<file path="src/rtl/h_u_bam_seq.sv">
// h_u_bam_seq: sequential broken-array multiplier.
// Accumulates one partial-product row per cycle. Rows below the horizontal
// break and partial products below the vertical break are left out.
module h_u_bam_seq #(
  parameter int unsigned N  = 8,
  parameter int unsigned HW = $clog2(N + 1),
  parameter int unsigned VW = $clog2(2 * N)
) (
  input  logic              clk,
  input  logic              rst,
  input  logic              in_valid,
  output logic              in_ready,
  input  logic [N-1:0]      a,
  input  logic [N-1:0]      b,
  input  logic [HW-1:0]     cfg_h,
  input  logic [VW-1:0]     cfg_v,
  output logic              out_valid,
  input  logic              out_ready,
  output logic [2*N-1:0]    out
);

  localparam int unsigned OW = 2 * N;
  // Wide enough to hold cfg_v, j and N without wrap in the mask comparison.
  localparam int unsigned DW = ((HW > VW) ? HW : VW) + 1;

  typedef enum logic [1:0] {
    IDLE = 2'd0,
    BUSY = 2'd1,
    DONE = 2'd2
  } state_t;

  state_t          state;
  logic [HW-1:0]   j_q;
  logic [N-1:0]    a_q;
  logic [N-1:0]    b_q;
  logic [VW-1:0]   v_q;
  logic [OW-1:0]   acc_q;

  logic [DW-1:0]   v_ext;
  logic [DW-1:0]   j_ext;
  logic [DW-1:0]   diff;
  logic [N-1:0]    b_sh;
  logic [N-1:0]    row;
  logic [OW-1:0]   addend;
  logic [OW-1:0]   acc_sum;
  logic            row_live;
  logic            last_row;

  // Current row's contribution: a masked to bits i >= cfg_v - j, shifted by j.
  always_comb begin
    v_ext    = DW'(v_q);
    j_ext    = DW'(j_q);
    diff     = v_ext - j_ext;
    b_sh     = b_q >> j_q;
    row      = '0;
    addend   = '0;
    row_live = (j_ext < DW'(N));
    last_row = (j_ext >= DW'(N - 1));
    if (v_ext <= j_ext) begin
      row = a_q;
    end else if (diff >= DW'(N)) begin
      row = '0;
    end else begin
      row = a_q & ({N{1'b1}} << diff);
    end
    if (row_live && b_sh[0]) begin
      addend = OW'(row) << j_q;
    end
    acc_sum = acc_q + addend;
  end

  // Control FSM with registered handshake flags, accumulator and result.
  always_ff @(posedge clk or posedge rst) begin
    if (rst) begin
      state     <= IDLE;
      in_ready  <= 1'b1;
      out_valid <= 1'b0;
      out       <= '0;
      acc_q     <= '0;
      j_q       <= '0;
      a_q       <= '0;
      b_q       <= '0;
      v_q       <= '0;
    end else begin
      case (state)
        IDLE: begin
          if (in_valid) begin
            a_q      <= a;
            b_q      <= b;
            v_q      <= cfg_v;
            j_q      <= (cfg_h > HW'(N)) ? HW'(N) : cfg_h;
            acc_q    <= '0;
            in_ready <= 1'b0;
            state    <= BUSY;
          end
        end
        BUSY: begin
          acc_q <= acc_sum;
          if (last_row) begin
            out       <= acc_sum;
            out_valid <= 1'b1;
            state     <= DONE;
          end else begin
            j_q <= j_q + HW'(1);
          end
        end
        DONE: begin
          if (out_ready) begin
            out_valid <= 1'b0;
            in_ready  <= 1'b1;
            state     <= IDLE;
          end
        end
        default: begin
          out_valid <= 1'b0;
          in_ready  <= 1'b1;
          state     <= IDLE;
        end
      endcase
    end
  end

endmodule
</file>
<file path="config.mk">
export PLATFORM = asap7
export DESIGN_NAME = h_u_bam_seq
export DESIGN_NICKNAME = d
export VERILOG_FILES = /design/src/rtl/h_u_bam_seq.sv
export SDC_FILE = /design/constraint.sdc
export NUM_CORES = 1
export LEC_CHECK = 0
export ABC_CLOCK_PERIOD_IN_PS = 436
export BUFFER_PORTS_ARGS = -buffer_cell BUFx2_ASAP7_75t_R
export CAP_MARGIN = 25
export CORE_ASPECT_RATIO = 0.8
export CORE_MARGIN = 2.5
export CORE_UTILIZATION = 50
export CORNER = BC
export DETAILED_ROUTE_END_ITERATION = 12
export PLACE_DENSITY_LB_ADDON = 0.15
export SETUP_SLACK_MARGIN = 40.0
export SYNTH_ARGS = -nofsm -noshare
export SYNTH_HDL_FRONTEND = slang
export SYNTH_SLANG_ARGS = --single-unit
</file>
<file path="constraint.sdc">
# times in ps, capacitances in fF
create_clock -name clk -period 436 [get_ports clk]
set_clock_uncertainty 10 [all_clocks]
set_input_delay 21.8 -clock clk [delete_from_list [all_inputs] [get_ports clk]]
set_output_delay 21.8 -clock clk [all_outputs]
set_load 0.5 [all_outputs]
</file>
<file path="asap7_excerpts/config.mk">
# From asap7/config.mk (excerpt)
# The design's config.mk overrides what is set with ?=.
export DONT_USE_CELLS          = *x1p*_ASAP7* *xp*_ASAP7*
export DONT_USE_CELLS          += SDF* ICG*
export IO_PLACER_H             ?= M4
export IO_PLACER_V             ?= M5
export MIN_ROUTING_LAYER       ?= M2
export MIN_CLK_ROUTING_LAYER   ?= M4
export MAX_ROUTING_LAYER       ?= M7
</file>
<file path="asap7_excerpts/tech.lef">
# From asap7/lef/asap7_tech_1x_201209.lef (excerpt)
LAYER M2
  TYPE ROUTING ;
  DIRECTION HORIZONTAL ;
  WIDTH 0.018 ;
  PITCH 0.045 0.036 ;
END M2
LAYER M3
  TYPE ROUTING ;
  DIRECTION VERTICAL ;
  PITCH 0.036 ;
  WIDTH 0.018 ;
END M3
LAYER M4
  TYPE ROUTING ;
  DIRECTION HORIZONTAL ;
  PITCH 0.048 ;
  WIDTH 0.024 ;
END M4
LAYER M5
  TYPE ROUTING ;
  DIRECTION VERTICAL ;
  PITCH 0.048 ;
  WIDTH 0.024 ;
END M5
LAYER M6
  TYPE ROUTING ;
  DIRECTION HORIZONTAL ;
  PITCH 0.064 ;
  WIDTH 0.032 ;
END M6
LAYER M7
  TYPE ROUTING ;
  DIRECTION VERTICAL ;
  PITCH 0.064 ;
  WIDTH 0.032 ;
  TYPE ROUTING ;
  DIRECTION VERTICAL ;
END M7
# From asap7/lef/asap7sc7p5t_28_R_1x_220121a.lef (excerpt)
SITE asap7sc7p5t
  CLASS CORE ;
  SIZE 0.054 BY 0.270 ;
END asap7sc7p5t
</file>
<file path="asap7_excerpts/setRC.tcl">
# From asap7/setRC.tcl (excerpt)
# Resistance in kohm and capacitance in fF, per um of wire. Final timing uses extracted values instead.
set_layer_rc -layer M2 -resistance 4.62311E-02 -capacitance 1.84542E-01
set_layer_rc -layer M3 -resistance 3.63251E-02 -capacitance 1.53955E-01
set_layer_rc -layer M4 -resistance 2.03083E-02 -capacitance 1.89434E-01
set_layer_rc -layer M5 -resistance 1.93005E-02 -capacitance 1.71593E-01
set_layer_rc -layer M6 -resistance 1.18619E-02 -capacitance 1.76146E-01
set_layer_rc -layer M7 -resistance 1.25311E-02 -capacitance 1.47030E-01
set_wire_rc -signal -resistance 3.23151E-02 -capacitance 1.73323E-01
set_wire_rc -clock -resistance 5.13971E-02 -capacitance 1.44549E-01
</file>
<file path="asap7_excerpts/cells.lib">
/* An excerpt, not the whole library; the values are those that the flow read. It holds, for a
   selection of cell families, the type with the most instances after synthesis of run 1. It also
   covers part of the worst setup path after synthesis of run 1. Some of that path's arcs have their
   delay table, in full. Further tables are examples, with their first few index points only. All
   files have the units and conditions of the first. Other cells, attributes and tables are omitted.
   */
/* asap7/lib/NLDM/asap7sc7p5t_INVBUF_RVT_FF_nldm_220122.lib.gz */
library (asap7sc7p5t_INVBUF_RVT_FF_nldm_211120) {
  delay_model : table_lookup;
  capacitive_load_unit (1,ff);
  leakage_power_unit : "1pW";
  time_unit : "1ps";
  voltage_unit : "1V";
  nom_temperature : 0;
  nom_voltage : 0.77;
  operating_conditions (PVT_0P77V_0C) {
    process : 1;
    temperature : 0;
    voltage : 0.77;
  }
  cell (INVx1_ASAP7_75t_R) {
    area : 0.04374;
    leakage_power () {
      value : 32.6162;
    }
    pin (Y) {
      direction : output;
      function : "!A";
    }
    pin (A) {
      direction : input;
      capacitance : 0.683716;
    }
  }
}
/* asap7/lib/NLDM/asap7sc7p5t_OA_RVT_FF_nldm_211120.lib.gz */
library (asap7sc7p5t_OA_RVT_FF_nldm_211120) {
  power_lut_template (power_template_7x7_x1) {
    variable_1 : input_transition_time;
    variable_2 : total_output_net_capacitance;
  }
  cell (OA21x2_ASAP7_75t_R) {
    area : 0.10206;
    leakage_power () {
      value : 118.393;
    }
    pin (Y) {
      direction : output;
      function : "(A1 * B) + (A2 * B)";
      internal_power () {
        related_pin : "B";
        when : "(!A1 * A2)";
        rise_power (power_template_7x7_x1) {
          index_1 ("5, 10");
          index_2 ("1.44, 2.88, 5.76");
          values ( \
            "0.2211, 0.231332, 0.242734", \
            "0.215092, 0.224645, 0.236653" \
          );
        }
      }
    }
    pin (A1) {
      direction : input;
      capacitance : 0.618357;
    }
    pin (A2) {
      direction : input;
      capacitance : 0.64849;
    }
    pin (B) {
      direction : input;
      capacitance : 0.636321;
    }
  }
}
/* asap7/lib/NLDM/asap7sc7p5t_SIMPLE_RVT_FF_nldm_211120.lib.gz */
library (asap7sc7p5t_SIMPLE_RVT_FF_nldm_250407) {
  lu_table_template (delay_template_7x7) {
    variable_1 : input_net_transition;
    variable_2 : total_output_net_capacitance;
  }
  cell (AND5x1_ASAP7_75t_R) {
    area : 0.11664;
    pin (Y) {
      direction : output;
      function : "(A * B * C * D * E)";
      timing () {
        related_pin : "E";
        timing_sense : positive_unate;
        timing_type : combinational;
        cell_rise (delay_template_7x7) {
          index_1 ("5, 10, 20, 40, 80, 160, 320");
          index_2 ("5.76, 11.52, 23.04, 46.08, 92.16, 184.32, 368.64");
          values ( \
            "43.2578, 59.1709, 89.6439, 150.047, 270.696, 511.982, 994.54", \
            "43.8972, 59.8088, 90.289, 150.695, 271.353, 512.637, 995.199", \
            "44.9093, 60.8201, 91.3055, 151.713, 272.375, 513.65, 996.222", \
            "46.409, 62.3741, 92.8587, 153.265, 273.958, 515.273, 997.767", \
            "48.3382, 64.4848, 95.0437, 155.468, 276.129, 517.412, 999.794", \
            "50.8556, 67.048, 97.7565, 158.387, 279.02, 520.261, 1002.79", \
            "53.7411, 70.4502, 101.435, 162.136, 283.054, 524.286, 1006.66" \
          );
        }
      }
    }
    pin (A) {
      direction : input;
      capacitance : 0.565781;
    }
    pin (B) {
      direction : input;
      capacitance : 0.521039;
    }
    pin (C) {
      direction : input;
      capacitance : 0.519626;
    }
    pin (D) {
      direction : input;
      capacitance : 0.519304;
    }
    pin (E) {
      direction : input;
      capacitance : 0.560405;
    }
  }
  cell (OR5x1_ASAP7_75t_R) {
    area : 0.11664;
    pin (Y) {
      direction : output;
      function : "(A) + (B) + (C) + (D) + (E)";
      timing () {
        related_pin : "C";
        timing_sense : positive_unate;
        timing_type : combinational;
        cell_rise (delay_template_7x7) {
          index_1 ("5, 10, 20, 40, 80, 160, 320");
          index_2 ("0.72, 1.44, 2.88, 5.76, 11.52, 23.04, 46.08");
          values ( \
            "13.8513, 16.0881, 20.1384, 27.8426, 43.0112, 73.23, 133.572", \
            "15.4274, 17.6631, 21.7164, 29.4262, 44.6086, 74.8185, 135.167", \
            "18.3296, 20.5543, 24.601, 32.3127, 47.5013, 77.7296, 138.109", \
            "22.4166, 24.6937, 28.7799, 36.5204, 51.7098, 81.951, 142.3", \
            "27.6535, 30.0212, 34.1466, 41.8662, 57.0771, 87.3589, 147.729", \
            "33.9277, 36.5111, 40.7651, 48.5181, 63.6867, 93.993, 154.435", \
            "40.8382, 43.8034, 48.4172, 56.3162, 71.4664, 101.803, 162.148" \
          );
        }
      }
    }
    pin (A) {
      direction : input;
      capacitance : 0.56734;
    }
    pin (B) {
      direction : input;
      capacitance : 0.522478;
    }
    pin (C) {
      direction : input;
      capacitance : 0.520474;
    }
    pin (D) {
      direction : input;
      capacitance : 0.52088;
    }
    pin (E) {
      direction : input;
      capacitance : 0.561649;
    }
  }
  cell (XNOR2x2_ASAP7_75t_R) {
    area : 0.16038;
    pin (Y) {
      direction : output;
      function : "(A * B) + (!A * !B)";
      timing () {
        related_pin : "B";
        timing_sense : non_unate;
        timing_type : combinational;
        cell_rise (delay_template_7x7) {
          index_1 ("5, 10, 20, 40, 80, 160, 320");
          index_2 ("1.44, 2.88, 5.76, 11.52, 23.04, 46.08, 92.16");
          values ( \
            "20.2804, 22.5535, 26.6155, 34.3538, 49.5949, 79.9903, 140.713", \
            "21.748, 24.0141, 28.081, 35.8203, 51.0566, 81.4498, 142.173", \
            "24.3823, 26.647, 30.717, 38.4573, 53.7024, 84.1071, 144.818", \
            "27.984, 30.251, 34.3231, 42.0639, 57.2969, 87.6904, 148.423", \
            "33.1852, 35.4639, 39.5367, 47.2814, 62.5536, 92.9038, 153.617", \
            "40.6356, 42.9341, 47.0218, 54.7773, 70.0252, 100.459, 161.107", \
            "51.6216, 53.9281, 58.0407, 65.8239, 81.1063, 111.496, 172.279" \
          );
        }
      }
    }
    pin (A) {
      direction : input;
      capacitance : 1.08224;
    }
    pin (B) {
      direction : input;
      capacitance : 1.01434;
    }
  }
}
/* asap7/lib/NLDM/asap7sc7p5t_SEQ_RVT_FF_nldm_220123.lib */
library (asap7sc7p5t_SEQ_RVT_FF_nldm_220123) {
  power_lut_template (passive_power_template_7x1) {
    variable_1 : input_transition_time;
  }
  cell (DFFASRHQNx1_ASAP7_75t_R) {
    area : 0.37908;
    leakage_power () {
      value : 190.671;
    }
    pin (QN) {
      direction : output;
      function : "IQN";
    }
    pin (CLK) {
      direction : input;
      capacitance : 0.503152;
      internal_power () {
        when : "(!D * !RESETN * !SETN * !QN)";
        rise_power (passive_power_template_7x1) {
          index_1 ("5, 10");
          values ( \
            "0.3345, 0.32966" \
          );
        }
      }
    }
    pin (D) {
      direction : input;
      capacitance : 0.623429;
    }
    pin (RESETN) {
      direction : input;
      capacitance : 0.802909;
    }
    pin (SETN) {
      direction : input;
      capacitance : 1.16446;
    }
    ff (IQN,IQNN) {
      clear : "!SETN";
      clocked_on : "CLK";
      next_state : "!D";
      preset : "!RESETN";
    }
  }
}
</file>
==> The excerpt's cells in the synthesized netlist of run 1 <==
{ "synth_cell_usage": {"columns": ["cell_type", "n", "total_area_um2"], "rows": [
  ["DFFASRHQNx1", 60, 22.745],
  ["INVx1", 50, 2.187],
  ["OA21x2", 40, 4.082],
  ["XNOR2x2", 16, 2.566],
  ["AND5x1", 8, 0.933],
  ["OR5x1", 3, 0.350],
  ["types not in the excerpt (43)", 356, 38.797],
  ["total", 533, 71.661]
]} }

==> Cell delays on the worst setup path before layout of run 1 <==
OpenSTA, ideal clock, no wires.
{ "synth_path_start": {"kind": "reg2reg", "launch_clk_at_ps": 0.0} }
{ "synth_path_arcs": {"columns": ["cell_type", "arc", "edge_in_out", "input_transition_ps", "load_fF", "arc_delay_ps", "t_out_ps"], "rows": [
  ["DFFASRHQNx1", "CLK->QN", "rise->rise", 0.0, 3.81, 47.9, 47.9],
  ["INVx2", "A->Y", "rise->fall", 32.7, 4.35, 14.3, 62.2],
  ["BUFx2", "A->Y", "fall->fall", 17.7, 8.27, 26.5, 88.6],
  ["NAND2x1", "B->Y", "fall->rise", 23.4, 1.65, 14.2, 102.9],
  ["FAx1", "CI->CON", "rise->fall", 20.1, 5.69, 36.1, 138.9],
  ["FAx1", "CON->SN", "fall->rise", 62.5, 2.51, 31.1, 170.0],
  ["INVx1", "A->Y", "rise->fall", 57.2, 2.13, 17.6, 187.6],
  ["AND5x1", "C->Y", "fall->fall", 22.4, 0.56, 20.9, 208.5],
  ["OR5x1", "E->Y", "fall->fall", 6.9, 2.37, 38.3, 246.8],
  ["OAI21x1", "A2->Y", "fall->rise", 20.0, 1.71, 13.6, 260.4],
  ["AO21x1", "A2->Y", "rise->rise", 18.5, 1.90, 19.2, 279.6],
  ["AND5x1", "D->Y", "rise->rise", 14.7, 1.61, 32.8, 312.5],
  ["OR3x1", "A->Y", "rise->rise", 17.5, 2.25, 17.2, 329.7],
  ["XNOR2x2", "B->Y", "rise->rise", 15.8, 2.17, 24.4, 354.1],
  ["AND2x2", "B->Y", "rise->rise", 11.3, 1.74, 16.9, 370.9],
  ["AND5x1", "E->Y", "rise->rise", 9.7, 1.72, 32.7, 403.6],
  ["AO21x1", "A2->Y", "rise->rise", 18.2, 1.60, 18.3, 421.9],
  ["OR5x1", "C->Y", "rise->rise", 13.2, 0.61, 16.0, 438.0],
  ["AND3x2", "B->Y", "rise->rise", 8.0, 0.62, 19.4, 457.4]
]} }
{ "synth_path_end": {"arrival_ps": 457.4, "required_ps": 411.2, "slack_ps": -46.2} }

==> results of run 1 <==
## synth_stat cells (all sizes together), types with 10 or more instances
| master | n | area [um^2] |
|---|---|---|
| DFFASRHQN | 60 | 22.74 |
| INV | 53 | 2.377 |
| OA21 | 40 | 4.082 |
| AND2 | 35 | 3.062 |
| AO21 | 35 | 3.091 |
| NAND2 | 35 | 3.120 |
| BUF | 31 | 2.566 |
| AND3 | 25 | 2.347 |
| OR2 | 20 | 1.750 |
| OR3 | 20 | 1.750 |
| XNOR2 | 20 | 3.266 |
| AOI21 | 18 | 2.100 |
| NOR2 | 14 | 1.225 |
| AO32 | 10 | 1.166 |
| OA211 | 10 | 1.166 |
| OAI21 | 10 | 1.166 |
| OAI22 | 10 | 1.458 |
| XOR2 | 10 | 1.604 |
## metrics by stage
step / power [mW] / area (um^2) / hold WS, ps
detailed placement: 1.513 / 79.55 / 28.44
floorplan: 1.365 / 74.61 / 16.37
global route: 1.839 / 87.25 / 0.8237
global placement: 1.503 / 79.55 / 28.26
CTS: 1.743 / 86.11 / 0.1737
finish: 1.770 / 87.25 / 3.110
## registers in the layout, indices dropped and copies added (netlist names)
name       count
acc_q         16
out           16
a_q            8
b_q            8
j_q            4
v_q            4
state          2
in_ready       1
out_valid      1
## final timing paths
| kind | endpoint | slack, ps | cells after the start |
|---|---|---|---|
| setup / recovery | out[15] | 2 | 16 |
| hold / removal | state[1] | 3 | 5 |
| setup reg to reg | out[15] | 2 | 16 |
| hold reg to reg | acc_q[9] | 30 | 1 |
| max in group asynchronous | in_ready | 334 | 2 |
| min in group asynchronous | b_q[1] | 5 | 2 |
## power groups by stage
| stage | combinational, mW | sequential, mW | clock, mW |
|---|---|---|---|
| 4_1_cts | 1.17 | 0.384 | 0.185 |
| 6_report | 1.20 | 0.384 | 0.182 |
| 2_1_floorplan | 0.997 | 0.367 | 0 |
| 3_5_place_dp | 1.12 | 0.388 | 0 |
| 5_1_grt | 1.26 | 0.389 | 0.191 |
| 3_3_place_gp | 1.12 | 0.387 | 0 |
## layout make-up
type,instances,area [um^2]
clock buffer,14,1.764
clock inverter,2,0.1604
fill,732,49.60
inverter,53,2.391
multi-input combinational,388,44.56
sequential,60,22.74
tap,76,2.216
tie,60,2.624
timing repair buffer,139,10.79
## worst register-to-register path, stage delays in order (launching register included)
cell and delay (ps):
DFFASRHQNx1 46, INVx2 12, NAND2x2 8, FAx1 37, INVx1 26, OR3x1 30, AO21x2 23, AO22x1 24
AO221x1 27, AND5x1 24, OR3x1 25, XNOR2x2 27, AND2x4 18, AND5x2 25, AO21x1 19, OR5x1 19
AND3x2 20
## layer usage
metal	global-route usage, %	vias up	part of all wire [%]
M1	-	2179	-
M2	15.65	3217	41
M3	12.76	327	47
M4	2.545	37	10
M5	1.537	0	2.3
M6	0	0	0
M7	0	-	0
## repair_timing
| action | in CTS | in global routing |
|---|---|---|
| hold buffers | 54 | 3 |
| pin swaps | 18 | 14 |
| setup endpoints to repair | 19 | 21 |
| setup buffers | 7 | 7 |
| gates resized for setup | 3 | 7 |
| hold endpoints to repair | 31 | 3 |
## kinds of logic (layout without fill, tap and decap cells)
kind of cell               count (synthesis)  in the layout  share of synthesized area (%)
xor gates and xnor gates                  30             30                          6.796
buffers and inverters                     84            208                          6.897
adders and majority gates                  8              8                          1.567
and+or+nand+nor                          178            178                          23.36
other                                      1             60                        0.06104
AOI/OAI and AO/OA                        172            172                          29.58
DFF                                       60             60                          31.74
==> run metrics, run 1 <==
post-route ant nets 0; Port Buf Inserts 45; Async SR Flop Fraction 100.0%; WP buf/inv 2; commonest non-fill, non-tap cell in the layout BUFx2; worst-path cell chain INVx2, NAND2x2, FAx1, INVx1, OR3x1, AO21x2, AO22x1, AO221x1, AND5x1, OR3x1, XNOR2x2, AND2x4, AND5x2, AO21x1, OR5x1, AND3x2; FF+latch count, synth 60; placed wire-length estimate 1.170 mm; total number of vias 5760; WL M2 646 um; Peak supply drop 5904 uV; Pint 995.3 uW; commonest cells after routing, fill and taps aside 104 x BUFx2, 60 x DFFASRHQNx1, 60 x TIEHIx1, 49 x INVx1, 40 x OA21x2; CTS root buffer BUFx4; M3 routed WL 746 um; htree depth 3; average cell area after synthesis 0.1344 um^2; Post-Syn Area 71.66 um^2; Final Max Tran Viols 0; delay-heaviest family, CP simple AND/OR/NAND/NOR gates; CTS buffer count 9; Slew Limit Headroom 32.38%; TNS Setup 0 ps; GRT Total Usage 6.690%; GR Overflow Total 0; Placed Cells 705; RePlAce Congestion 0.5572; layout cell share with drive strength beyond 1 46.23%; Final nets 740; CTS sink count 60; Hold Path Origin out_ready; post-layout util 63.75%; outcome complete, no violations; Combinational Power Share 68.0%; min cycle time layout 434.1 ps; DIE WIDTH 18.38 um; Switching Fraction 43.76%; class of the most critical setup path reg -> reg; DRC viols 0; dpl ws -2.031 ps; Yosys cell types 49; worst path arrival time 457 ps; max incr delay on CP 46 ps; maximum clock insertion buffer count 2; Synth Flop Type DFFASRHQNx1; Clock power frac 10.3%; crit path launch j_q[0]; Net Sw Power 774.3 uW; register area share after synthesis 31.74%; pwr dens 20280 mW/mm^2; IO Count 46; Initial Utilization 52.37%; number of max-cap violations 0; total core area 136.8 um^2; post-DR vias/cell 7.273; Mapped Cells 533; sequential power share 21.7%; Hold Path Class in -> reg; Worst setup EP type register; wire per inst 2.011 um; CTS tree done; Final Cycle Share 99.57%; drt initial violations 148; largest net degree at the start of global routing 61; clock slew at reported path FFs 15 ps; Leak 50.13 nW; slowest CP cell DFFASRHQNx1; clock latency on the worst-skew pair 47 ps; first drt pass iteration count 3; Reg-to-Reg Start j_q[0]; RSZ-0062 raised after global routing yes; Final WS setup 1.888 ps; FP Rows 38; final hold violation count 0; Ys Warns 1; Ant. Diodes 0; Finished Layout Cells 792; final WL 1.593 mm; Die Footprint 288.8 um^2; first-pass GRT wire length 2.578 mm; WL M4 162 um; Fmax 2.304 GHz; Least-Margin Pin Slew 216.4 ps; Die Y 15.71 um; P&R area growth vs syn 21.75%; Worst Path Required 459 ps; Setup crit start kind register; # setup viols final 0; number of global-route vias before repair 5233; CP Max Fanout 5; cell mode on critical path OR3x1
Note: power is estimated with default switching activity, not from simulation.
==> inputs of run 2 (changes only) <==
--- a/config.mk
+++ b/config.mk
@@ -5,7 +5,7 @@
 export SDC_FILE = /design/constraint.sdc
 export NUM_CORES = 1
 export LEC_CHECK = 0
-export ABC_CLOCK_PERIOD_IN_PS = 436
+export ABC_CLOCK_PERIOD_IN_PS = 400
 export BUFFER_PORTS_ARGS = -buffer_cell BUFx2_ASAP7_75t_R
 export CAP_MARGIN = 25
 export CORE_ASPECT_RATIO = 0.8
==> constraint.sdc (replaced) <==
# times in ps, capacitances in fF
create_clock -name clk -period 400 [get_ports clk]
set_clock_uncertainty 10 [all_clocks]
set_input_delay 20 -clock clk [delete_from_list [all_inputs] [get_ports clk]]
set_output_delay 20 -clock clk [all_outputs]
set_load 0.5 [all_outputs]
==> run metrics, run 2 (same netlist as run 1, synthesis figures left out) <==
outcome complete, but fails checks (was complete, no violations); failing checks setup timing; Largest regs acc_q x16, out x16 (unchanged); drt initial violations 152 (was 148); wire per inst 1.957 um (was 2.011 um); Worst Path Required 423 ps (was 459 ps); # setup viols final 19 (was 0); Placed Cells 747 (was 705); pwr dens 22170 mW/mm^2 (was 20280 mW/mm^2); number of max-cap violations 0 (unchanged); GRT Total Usage 6.840% (was 6.690%); Storage cell area 22.74 um^2 (unchanged); Hold Path Class in -> async (was in -> reg); grt M2 use 15.91% (was 15.65%); Hold WS 2.885 ps (was 3.110 ps); DP Area 83.28 um^2 (was 79.55 um^2); CTS sink count 60 (unchanged); Ant. Diodes 0 (unchanged); slowest CP cell FAx1 (was DFFASRHQNx1); Worst setup EP type register (unchanged); total core area 136.8 um^2 (unchanged); first-pass GRT wire length 2.601 mm (was 2.578 mm); number of global-route vias before repair 5340 (was 5233); Pwr Total 2.002 mW (was 1.770 mW); RSZ-0062 raised after global routing yes (unchanged); Initial Utilization 52.37% (unchanged); final hold violation count 0 (unchanged); Finished Layout Cells 833 (was 792); layout cell share with drive strength beyond 1 48.48% (was 46.23%); first drt pass iteration count 4 (was 3); post-route cell area 90.28 um^2 (was 87.25 um^2); commonest non-fill, non-tap cell in the layout BUFx2 (unchanged); CP Max Fanout 4 (was 5); post-route ant nets 0 (unchanged); CTS buffer count 9 (unchanged); maximum clock insertion buffer count 2 (unchanged); DRC viols 0 (unchanged); CTS root buffer BUFx4 (unchanged); Final Max Tran Viols 0 (unchanged); Leak 53.51 nW (was 50.13 nW); Die Footprint 288.8 um^2 (unchanged); busiest grt layer M2 (unchanged); placed wire-length estimate 1.245 mm (was 1.170 mm); Slew Limit Headroom 50.12% (was 32.38%); max incr delay on CP 50 ps (was 46 ps); Final Cycle Share 107.3% (was 99.57%); post-DR vias/cell 6.995 (was 7.273); class of the most critical setup path reg -> reg (unchanged); routing usage on M4 2.611% (was 2.545%); final WL 1.630 mm (was 1.593 mm); commonest cells after routing, fill and taps aside 108 x BUFx2, 71 x BUFx3, 60 x DFFASRHQNx1, 60 x TIEHIx1, 49 x INVx1 (was 104 x BUFx2, 60 x DFFASRHQNx1, 60 x TIEHIx1, 49 x INVx1, 40 x OA21x2); worst path arrival time 452 ps (was 457 ps); Final nets 781 (was 740); post-layout util 65.97% (was 63.75%); Setup crit start kind register (unchanged); FP Rows 38 (unchanged); TNS Setup -386.5 ps (was 0 ps); IO Count 46 (unchanged); min cycle time layout 429.4 ps (was 434.1 ps); RePlAce Congestion 0.5736 (was 0.5572); Fmax 2.329 GHz (was 2.304 GHz); clock slew at reported path FFs 16 ps (was 15 ps); clock latency on the worst-skew pair 47 ps (about the same); htree depth 3 (unchanged); Final WS setup -29.40 ps (was 1.888 ps); M3 usage 13.00% (was 12.76%); P&R area growth vs syn 25.98% (was 21.75%); dpl ws -31.85 ps (was -2.031 ps); Die Y 15.71 um (unchanged); CTS tree done (unchanged); area of the multi-input gates 44.25 um^2 (was 44.56 um^2); DIE WIDTH 18.38 um (unchanged); number of fill cells in the layout 765 (was 732); GR Overflow Total 0 (unchanged); Least-Margin Pin Slew 159.6 ps (was 216.4 ps); total number of vias 5827 (was 5760); worst-path cell chain INVx2, NAND2x2, FAx1, INVx1, AND5x1, OR5x1, OAI21x1, AND5x1, AO221x1, AO22x2, XNOR2x1, AND2x2, AND5x2, AO21x1, OR5x1, AND3x2 (was INVx2, NAND2x2, FAx1, INVx1, OR3x1, AO21x2, AO22x1, AO221x1, AND5x1, OR3x1, XNOR2x2, AND2x4, AND5x2, AO21x1, OR5x1, AND3x2); Peak supply drop 6736 uV (was 5904 uV); Port Buf Inserts 45 (unchanged); largest net degree at the start of global routing 33 (was 61)
## run 2: changes by cell type in the layout (fill, tap and decap cells not counted), sizes merged
| cell | before | now |
|---|---|---|
| BUF | 153 | 193 |
| INV | 55 | 56 |
## run 2: worst max-delay path: cells and delay by family (launching register included)
family / cells / cell delay [ps]
and+or+nand+nor: 8 / 182
buffers and inverters: 2 / 28
xor gates and xnor gates: 1 / 20
adders and majority gates: 1 / 50
DFF: 1 / 46
AOI/OAI and AO/OA: 4 / 77
## run 2: path summary, 6_finish.rpt
| kind | start | end | slack, ps | cells past startpoint |
|---|---|---|---|---|
| setup / recovery | j_q[0] | out[15] | -29 | 16 |
| setup reg to reg | j_q[0] | out[15] | -29 | 16 |
| hold reg to reg | acc_q[9] | acc_q[9] | 30 | 1 |
| min in group clk | in_valid | in_ready | 3 | 4 |
| hold / removal | rst | b_q[1] | 3 | 4 |
| max in group asynchronous | rst | out[6] | 296 | 5 |
## run 2: where the power goes
part,switching (mW),total [mW],internal [mW]
clock network,0.0854,0.179,0.0940
logic,0.702,1.41,0.710
registers,0.0743,0.410,0.335
total,0.862,2.00,1.14
## run 2: layout make-up
cell class / count / area share (%)
timing repair buffer: 180 / 15.84
inverter: 53 / 2.649
clock inverter: 3 / 0.2584
multi-input combinational: 388 / 49.01
sequential: 60 / 25.19
tie: 60 / 2.907
clock buffer: 13 / 1.680
tap: 76 / 2.455
## run 2: repair_timing
action,CTS,global route
pin swaps,24,15
hold endpoints to repair,61,0
hold buffers,62,0
setup endpoints to repair,24,24
setup buffers,6,2
gates resized for setup,2,0
## run 2: per-layer routing
layer	up-vias	wire length, um
M2	3169	642
M1	2262	-
M6	0	0
M4	42	175
M7	-	0
M3	354	771
M5	0	41
==> inputs of run 3 (changes only) <==
--- a/config.mk
+++ b/config.mk
@@ -12,6 +12,7 @@
 export CORE_MARGIN = 2.5
 export CORE_UTILIZATION = 50
 export CORNER = BC
+export CTS_BUF_LIST = BUFx8_ASAP7_75t_R BUFx16f_ASAP7_75t_R
 export DETAILED_ROUTE_END_ITERATION = 12
 export PLACE_DENSITY_LB_ADDON = 0.15
 export SETUP_SLACK_MARGIN = 40.0
==> run metrics, run 3 (same netlist as run 1, synthesis figures left out) <==
outcome complete, but fails checks (unchanged); failing checks hold timing, setup timing (was setup timing); Worst setup EP type register (unchanged); Fmax 2.332 GHz (was 2.329 GHz); GR Overflow Total 0 (unchanged); RSZ-0062 raised after global routing yes (unchanged); commonest non-fill, non-tap cell in the layout BUFx2 (unchanged); class of the most critical setup path reg -> reg (unchanged); CTS tree done (unchanged); Die Footprint 288.8 um^2 (unchanged); clock latency on the worst-skew pair 41 ps (was 47 ps); Initial Utilization 52.37% (unchanged); DRC viols 0 (unchanged); GRT Total Usage 6.736% (was 6.840%); CP Max Fanout 4 (unchanged); first-pass GRT wire length 2.550 mm (was 2.601 mm); Hold WS -1.680 ps (was 2.885 ps); Peak supply drop 7493 uV (was 6736 uV); total core area 136.8 um^2 (unchanged); Pwr Total 2.029 mW (was 2.002 mW); post-layout util 65.05% (was 65.97%); DP Area 83.28 um^2 (unchanged); htree depth 3 (unchanged); post-DR vias/cell 7.078 (was 6.995); placed wire-length estimate 1.245 mm (unchanged); maximum clock insertion buffer count 2 (unchanged); number of max-cap violations 0 (unchanged); Least-Margin Pin Slew 162.6 ps (was 159.6 ps); slowest CP cell FAx1 (unchanged); final WL 1.607 mm (was 1.630 mm); worst path arrival time 445 ps (was 452 ps); commonest cells after routing, fill and taps aside 80 x BUFx2, 72 x BUFx3, 60 x DFFASRHQNx1, 60 x TIEHIx1, 50 x INVx1 (was 108 x BUFx2, 71 x BUFx3, 60 x DFFASRHQNx1, 60 x TIEHIx1, 49 x INVx1); FP Rows 38 (unchanged); Ant. Diodes 0 (unchanged); final hold violation count 2 (was 0); worst-path cell chain INVx2, NAND2x2, FAx1, INVx1, AND5x1, OR5x1, OAI21x1, AND5x1, AO221x1, AO22x2, XNOR2x1, AND2x2, AND5x2, AO21x1, OR5x1, AND3x2 (unchanged); min cycle time layout 428.9 ps (was 429.4 ps); Clock power frac 11.3% (was 9.0%); pwr dens 22790 mW/mm^2 (was 22170 mW/mm^2); reg-to-reg endpoint out[15] (unchanged); Die Y 15.71 um (unchanged); Switching Fraction 42.45% (was 43.07%); Combinational Power Share 68.5% (was 70.6%); Setup crit start kind register (unchanged); layout cell share with drive strength beyond 1 46.51% (was 48.48%); Leak 53.03 nW (was 53.51 nW); crit path launch j_q[0] (unchanged); Largest regs acc_q x16, out x16 (unchanged); max incr delay on CP 50 ps (about the same); Final WS setup -28.86 ps (was -29.40 ps); TNS Setup -384.0 ps (was -386.5 ps); cells on worst reg2reg path 16 (unchanged); largest net degree at the start of global routing 33 (unchanged); # setup viols final 19 (unchanged); DIE WIDTH 18.38 um (unchanged); number of global-route vias before repair 5170 (was 5340); P&R area growth vs syn 24.23% (was 25.98%); first drt pass iteration count 4 (unchanged); R2R setup slack -29 ps (about the same); CTS sink count 60 (unchanged); RePlAce Congestion 0.5736 (unchanged); Final Cycle Share 107.2% (was 107.3%); Final Max Tran Viols 0 (unchanged); wire per inst 1.991 um (was 1.957 um); Final nets 755 (was 781); Slew Limit Headroom 49.17% (was 50.12%); Worst Path Required 416 ps (was 423 ps); Reg-to-Reg Start j_q[0] (unchanged); IO Count 46 (unchanged); Hold Path Class in -> async (unchanged); CTS buffer count 9 (unchanged); CTS root buffer BUFx8 (was BUFx4); post-route cell area 89.03 um^2 (was 90.28 um^2); post-route ant nets 0 (unchanged); sequential power share 20.3% (was 20.5%); drt initial violations 106 (was 152); Port Buf Inserts 45 (unchanged); clock slew at reported path FFs 12 ps (was 16 ps); Net Sw Power 861.4 uW (was 862.1 uW); Pint 1.168 mW (was 1.139 mW); total number of vias 5712 (was 5827)
==> run 3: worst max path at each step <==
stage,end,cells after the start
2_1_floorplan,out[12],18
3_3_place_gp,acc_q[14],16
3_5_place_dp,acc_q[14],16
4_1_cts,out[15],16
5_1_grt,acc_q[9],16
6_report,out[15],16
==> run 3: timing repair <==
item | 4_1_cts | 5_1_grt
hold endpoints to repair | 55 | 0
resized for setup | 2 | 0
setup endpoints to repair | 24 | 24
setup buffers | 6 | 3
pin swaps | 26 | 11
hold buffers | 35 | 0
==> run 3: area by class of cell <==
class | instances | area, um^2
fillers | 764 | 47.82
repair buffers | 154 | 12.42
clock buffers | 12 | 2.100
inverters | 53 | 2.391
clock inverters | 4 | 0.2770
well taps | 76 | 2.216
multi-input cells | 388 | 44.25
flip-flops and latches | 60 | 22.74
tie cells | 60 | 2.624
==> run 3: critical path, delay by kind of cell (launching register included) <==
family,cells,cell delay [ps]
xor+xnor,1,20
compound gates,4,77
fa+ha+maj,1,50
flops,1,45
buf+inv,2,28
simple gates,8,182
==> run 3: power by group through the flow <==
stage                     clock (mW)  combinational (mW)  sequential [mW]
after global routing           0.240                1.45            0.417
after CTS                      0.231                1.38            0.411
after detailed placement           0                1.36            0.415
after global placement             0                1.35            0.414
final                          0.229                1.39            0.411
after floorplan                    0                1.09            0.400
==> run 3: per-stage QoR <==
step / cells / worst slack [ps]
5_1_grt: 807 / -38.57
4_1_cts: 804 / -27.38
3_5_place_dp: 747 / -31.85
3_3_place_gp: 747 / -23.27
6_report: 807 / -28.86
2_1_floorplan: 592 / -63.60
==> run 3: routing by layer <==
layer  track usage, %  wire, um  vias to the layer above
M7                  0         0                        -
M5              1.397        35                        0
M4              3.294       188                       38
M3              12.63       751                      340
M1                  -         -                     2211
M2              15.50       633                     3123
M6                  0         0                        0
